--- src/rtl/aes_gf_pkg.sv ---
// GF(2^4) arithmetic for the composite field GF((2^4)^2) used by the AES S-box datapath.
// Base field reduction polynomial is x^4+x+1; the outer polynomial is y^2+y+LAMBDA.
package aes_gf_pkg;

  localparam int NB_DATA = 8;
  localparam logic [3:0] LAMBDA = 4'hC;

  function automatic logic [3:0] gf4_mul(input logic [3:0] a, input logic [3:0] b);
    logic [6:0] p;
    p = '0;
    for (int i = 0; i < 4; i++) begin
      if (b[i]) p = p ^ ({3'b000, a} << i);
    end
    for (int i = 6; i >= 4; i--) begin
      if (p[i]) p = p ^ (7'b0010011 << (i - 4));
    end
    return p[3:0];
  endfunction

  function automatic logic [3:0] gf4_sq(input logic [3:0] a);
    return gf4_mul(a, a);
  endfunction

  function automatic logic [3:0] gf4_mul_lambda(input logic [3:0] a);
    return gf4_mul(a, LAMBDA);
  endfunction

  // a^-1 = a^14 = a^2 * a^4 * a^8, which also maps 0 to 0
  function automatic logic [3:0] gf4_inv(input logic [3:0] a);
    logic [3:0] a2, a4, a8;
    a2 = gf4_sq(a);
    a4 = gf4_sq(a2);
    a8 = gf4_sq(a4);
    return gf4_mul(gf4_mul(a2, a4), a8);
  endfunction

endpackage

--- src/rtl/gf2p4_multiplier.sv ---
// Combinational 4x4 -> 4 bit multiplier in GF(2^4) mod x^4+x+1.
module gf2p4_multiplier
  import aes_gf_pkg::gf4_mul;
(
  input  logic [3:0] a,
  input  logic [3:0] b,
  output logic [3:0] p
);

  assign p = gf4_mul(a, b);

endmodule

--- src/rtl/state_composite_inversion_pipe.sv ---
// Three-stage pipelined GF((2^4)^2) inversion over every byte lane of an AES state,
// with a valid/ready handshake and one shared valid chain for all lanes.
module state_composite_inversion_pipe
  import aes_gf_pkg::gf4_sq;
  import aes_gf_pkg::gf4_mul_lambda;
  import aes_gf_pkg::gf4_inv;
#(
  parameter int NB_BYTES = 16,
  parameter int NB_DATA  = 8
) (
  input  logic                        i_clock,
  input  logic                        i_reset_n,
  input  logic [NB_BYTES*NB_DATA-1:0] i_delta,
  input  logic                        i_valid,
  output logic                        o_ready,
  output logic [NB_BYTES*NB_DATA-1:0] o_inv,
  output logic                        o_valid,
  input  logic                        i_ready
);

  logic v1, v2, v3;
  logic ld1, ld2, ld3;

  // A stage loads when it is empty or its content moves on, so bubbles collapse under stall
  assign ld3     = !v3 || i_ready;
  assign ld2     = !v2 || ld3;
  assign ld1     = !v1 || ld2;
  assign o_ready = ld1;
  assign o_valid = v3;

  always_ff @(posedge i_clock or negedge i_reset_n) begin
    if (!i_reset_n) begin
      v1 <= 1'b0;
      v2 <= 1'b0;
      v3 <= 1'b0;
    end else begin
      if (ld1) v1 <= i_valid;
      if (ld2) v2 <= v1;
      if (ld3) v3 <= v2;
    end
  end

  for (genvar k = 0; k < NB_BYTES; k++) begin : g_lane
    logic [3:0] g1_in, g0_in, g1g0, d_next;
    logic [3:0] s1_d, s1_g1, s1_g0;
    logic [3:0] s2_di, s2_g1, s2_g0, s2_sum;
    logic [3:0] hi_next, lo_next;
    logic [7:0] s3_inv;

    assign g1_in = i_delta[k*NB_DATA+4 +: 4];
    assign g0_in = i_delta[k*NB_DATA +: 4];

    gf2p4_multiplier u_mul_g1g0 (.a(g1_in), .b(g0_in), .p(g1g0));

    assign d_next = gf4_mul_lambda(gf4_sq(g1_in)) ^ g1g0 ^ gf4_sq(g0_in);
    assign s2_sum = s2_g1 ^ s2_g0;

    gf2p4_multiplier u_mul_hi (.a(s2_g1),  .b(s2_di), .p(hi_next));
    gf2p4_multiplier u_mul_lo (.a(s2_sum), .b(s2_di), .p(lo_next));

    // Data registers only capture when a valid item actually enters the stage
    always_ff @(posedge i_clock or negedge i_reset_n) begin
      if (!i_reset_n) begin
        s1_d   <= '0;
        s1_g1  <= '0;
        s1_g0  <= '0;
        s2_di  <= '0;
        s2_g1  <= '0;
        s2_g0  <= '0;
        s3_inv <= '0;
      end else begin
        if (ld1 && i_valid) begin
          s1_d  <= d_next;
          s1_g1 <= g1_in;
          s1_g0 <= g0_in;
        end
        if (ld2 && v1) begin
          s2_di <= gf4_inv(s1_d);
          s2_g1 <= s1_g1;
          s2_g0 <= s1_g0;
        end
        if (ld3 && v2) begin
          s3_inv <= {hi_next, lo_next};
        end
      end
    end

    assign o_inv[k*NB_DATA +: NB_DATA] = s3_inv;
  end

endmodule

--- config.mk ---
export PLATFORM = ihp-sg13g2
export DESIGN_NAME = state_composite_inversion_pipe
export DESIGN_NICKNAME = d
export VERILOG_FILES = /design/src/rtl/aes_gf_pkg.sv /design/src/rtl/gf2p4_multiplier.sv /design/src/rtl/state_composite_inversion_pipe.sv
export SDC_FILE = /design/constraint.sdc
export NUM_CORES = 2
export LEC_CHECK = 0
export BUFFER_PORTS_ARGS = -buffer_cell sg13g2_buf_2
export CORE_MARGIN = 22
export CORE_UTILIZATION = 50
export DETAILED_ROUTE_END_ITERATION = 6
export GPL_TIMING_DRIVEN = 1
export PLACE_DENSITY = 0.79
export RECOVER_POWER = 100
export SLEW_MARGIN = 5
export SYNTH_ARGS = -nofsm -noshare
export SYNTH_HDL_FRONTEND = slang
export SYNTH_SLANG_ARGS = --single-unit
--- constraint.sdc ---
create_clock -name i_clock -period 1.2 [get_ports i_clock]
set_input_delay 0.18 -clock i_clock [delete_from_list [all_inputs] [get_ports i_clock]]
set_output_delay 0.18 -clock i_clock [all_outputs]
set_load 0.01 [all_outputs]
==> flow_metrics.py <==
metrics = {
    "worst_setup_path": {
        "r2r-end": "g_lane[7].s3_inv[1]$_DFFE_PN0P_",
        "path_class": "reg -> reg",
        "critical_path_required_ns": 1.41,
        "critPathLaunchType": "flip-flop",
        "reg2reg_slack_ns": -0.02,
        "worst_r2r_path_depth": 7,
        "crit_arrival_ns": 1.43,
        "crit_path_max_fanout": 3,
        "endpoint_kind": "flip-flop",
        "r2r-start": "g_lane[7].s2_g0[3]$_DFFE_PN0P_",
    },
    "global_route": {
        "grt-busiest-layer": "Metal2",
        "grt_max_degree": 17,
        "grt_pass1_vias": 24330,
        "gr-usage-metal4": 0.001021,
        "antenna_found_initial": 1,
        "grt_usage": 0.08843,
        "grt_pass1_wl_mm": 164.1,
        "metal2_usage": 0.2290,
        "grt_overflow": 0,
        "metal3_usage": 0.1335,
    },
    "finish": {
        "final_util": 0.5945,
        "final_common_cell": "nand2_1",
        "fin_area_mm2": 0.07057,
        "area.growth.synth_to_final_pct": 18.38,
        "most-common-layout-cells": "nand2_1 (798), xnor2_1 (619), dfrbpq_1 (497), buf_1 (396), buf_2 (318)",
        "diodes": 0,
        "nNetsFinal": 4380,
        "drive_gt1_frac": 0.1445,
    },
    "floorplan": {
        "design.die.area_mm2": 0.1516,
        "ios": 262,
        "core_mm2": 0.1187,
        "taps": 0,
        "die_w_um": 389.3,
        "initial_core_util": 0.5022,
        "die_y_um": 389.3,
        "std_cell_rows": 91,
    },
    "clock_network": {
        "clk_path_buf_depth": 3,
        "cts_tree": "done",
        "cts-root-buf": "buf_16",
        "htree_levels": 4,
        "clock_latency_ns": 0.34,
        "cts_sinks": 515,
        "clk_pin_slew_worst_paths_ns": 0.03,
        "tritoncts.num_buffers": 82,
    },
    "sta": {
        "setup_ws_ns": -0.02431,
        "finalSetupTns_ns": -0.05154,
        "worst_slew_pin_slew_ns": 0.3279,
        "slew_headroom": 0.8692,
        "hold_violations": 0,
        "rsz0062_at_grt": "yes",
        "setup_violations": 8,
        "timing.final.crit_share": 1.020,
        "period_minus_slack_ns": 1.224,
        "fmax_mhz": 816.8,
        "drv_slew": 0,
        "skew_ns": 0.01169,
        "hold_slack_ns": 0.08097,
        "drv_fanout": 1,
    },
    "synthesis": {
        "synth_cell_type_count": 26,
        "syn_inst": 3696,
        "synth_mux_area_frac": 0.08434,
        "yosys_warnings": 1,
        "postSynthAreaPerCell_um2": 16.13,
        "synth_xor_area_frac": 0.1943,
        "netlist.area_leader.share": 0.4232,
        "synth_area_leaders": "dfrbpq_1 (42%), xnor2_1 (15%), nand2_1 (10%)",
        "synth_largest_area_cell": "dfrbpq_1",
        "ys_seq_area_frac": 0.4232,
        "ys_ff_latch": 515,
        "synth_comb_area_leader": "XOR/XNOR gates",
        "synth_compound_area_frac": 0.07486,
        "syn_area_mm2": 0.05961,
        "synth_nets": 3828,
        "yosys.area_share.simple": 0.1576,
        "synthFlopType": "dfrbpq_1",
    },
    "power": {
        "clockPowerShare": 0.211,
        "power_leakage_nw": 3625,
        "seqPwrFrac": 0.412,
        "vdd_drop_max_mv": 50.69,
        "power_density_mw_per_mm2": 1163,
        "comb_power_share": 0.376,
        "p_switching_mw": 24.35,
        "swShare": 0.2966,
        "intPower_mw": 57.74,
    },
    "route": {
        "drc": 0,
        "vias_per_cell": 5.915,
        "wl_per_cell_um": 25.91,
        "num_vias": 25210,
        "drt-total-wl_mm": 110.4,
        "drtAntennaViolNets": 0,
        "first_pass_iters": 5,
        "drt_iter0_markers": 1504,
    },
    "placement": {
        "dp_hpwl_mm": 80.05,
        "numPortBuffers": 261,
        "routabilityCongestion": 0.5333,
        "placed_cell_area_mm2": 0.06323,
    },
    "worst_hold_path": {
        "hold_path_startpoint": "i_delta[75]",
        "min_path_cells": 3,
        "hold_class": "in -> reg",
        "whs_endpoint": "g_lane[9].s1_g0[3]$_DFFE_PN0P_",
    },
    "outcome": {
        "failed_checks": "max-fanout violations, negative setup slack",
        "outcome": "finished, violations left",
    },
    "job": {
        "drv_cap": 0,
    },
}
[registers in the layout, indices dropped and copies added, names as in the netlist]
register,cells
g_lane.s2_g0,64
g_lane.s1_g0,64
g_lane.s3_inv,128
g_lane.s1_d,64
v2,1
g_lane.s2_g1,64
g_lane.s1_g1,64
o_valid,1
v1,1
g_lane.s2_di,64
[layout make-up]
| cell class | count | area (um2) |
|---|---|---|
| fillers | 5786 | 48140 |
| multi-input cells | 2760 | 30700 |
| flip-flops and latches | 515 | 25260 |
| repair buffers | 870 | 10060 |
| clock buffers | 98 | 4445 |
| inverters | 19 | 103.4 |
[routing by layer]
| layer | vias up | routed length, um |
|---|---|---|
| Metal1 | 13330 | - |
| Metal2 | 11360 | 62200 |
| Metal3 | 525 | 44780 |
| Metal4 | 2 | 3430 |
| Metal5 | - | 14 |
[Yosys cell counts (46+ instances only)]
cell and number:
nor2_1 72, dfrbpq_1 515, nand3_1 46, nand2_1 855
nor2b_1 80, buf_1 246, xor2_1 179, a21oi_1 85
mux2_1 276, o21ai_1 306, nand2b_1 74, xnor2_1 619
buf_2 93, a21o_1 49, nor3_1 59
[repair_timing]
action / CTS / global route
setup buffers: 7 / 76
setup endpoints to repair: 141 / 283
gates resized for setup: 22 / 196
hold buffers: 20 / 18
pin swaps: 10 / 99
hold endpoints to repair: 20 / 18
[power groups by stage]
stage	clock network [mW]	registers [mW]	logic, mW
final	17.3	33.9	30.9
after global routing	18.2	34.4	33.9
after CTS	17.5	33.8	29.8
after detailed placement	0	33.9	29.4
after global placement	0	33.8	28.6
after floorplan	0	32.4	23.2
[worst max-delay path, cell delays in order (launching register included)]
cell	delay (ns)
dfrbpq_2	0.19
xor2_1	0.17
buf_2	0.13
nand2_2	0.05
xor2_1	0.12
xnor2_1	0.12
xnor2_1	0.20
o21ai_1	0.11
[kinds of logic (layout without fill, tap and decap cells)]
logic type,after synthesis,count (layout)
flip-flops,515,515
AO/OA/AOI/OAI,467,467
multiplexers,277,277
XOR/XNOR,798,798
buffers and inverters,421,987
AND/OR/NAND/NOR,1218,1218
[stage by stage]
stage | power, mW | instances | setup slack, ns
after global placement | 62.39 | 4038 | -0.1087
after CTS | 81.06 | 4169 | -0.02814
after global routing | 86.46 | 4262 | -0.1589
after detailed placement | 63.31 | 4044 | -0.2625
after floorplan | 55.56 | 3696 | 0.06549
final | 82.10 | 4262 | -0.02431
[worst max-delay path by stage]
| stage | to | slack [ns] | startpoint | cells past startpoint |
|---|---|---|---|---|
| after floorplan | g_lane[11].s3_inv[0]$_DFFE_PN0P_ | 0.07 | g_lane[11].s2_g1[3]$_DFFE_PN0P_ | 7 |
| after global placement | g_lane[14].s1_d[3]$_DFFE_PN0P_ | -0.11 | i_ready | 9 |
| after detailed placement | g_lane[8].s1_g1[1]$_DFFE_PN0P_ | -0.26 | i_ready | 9 |
| after CTS | o_ready | -0.03 | o_valid$_DFFE_PN0P_ | 4 |
| after global routing | o_ready | -0.16 | o_valid$_DFFE_PN0P_ | 4 |
| final | g_lane[7].s3_inv[1]$_DFFE_PN0P_ | -0.02 | g_lane[7].s2_g0[3]$_DFFE_PN0P_ | 7 |
Power figures use the tool's default switching activity.
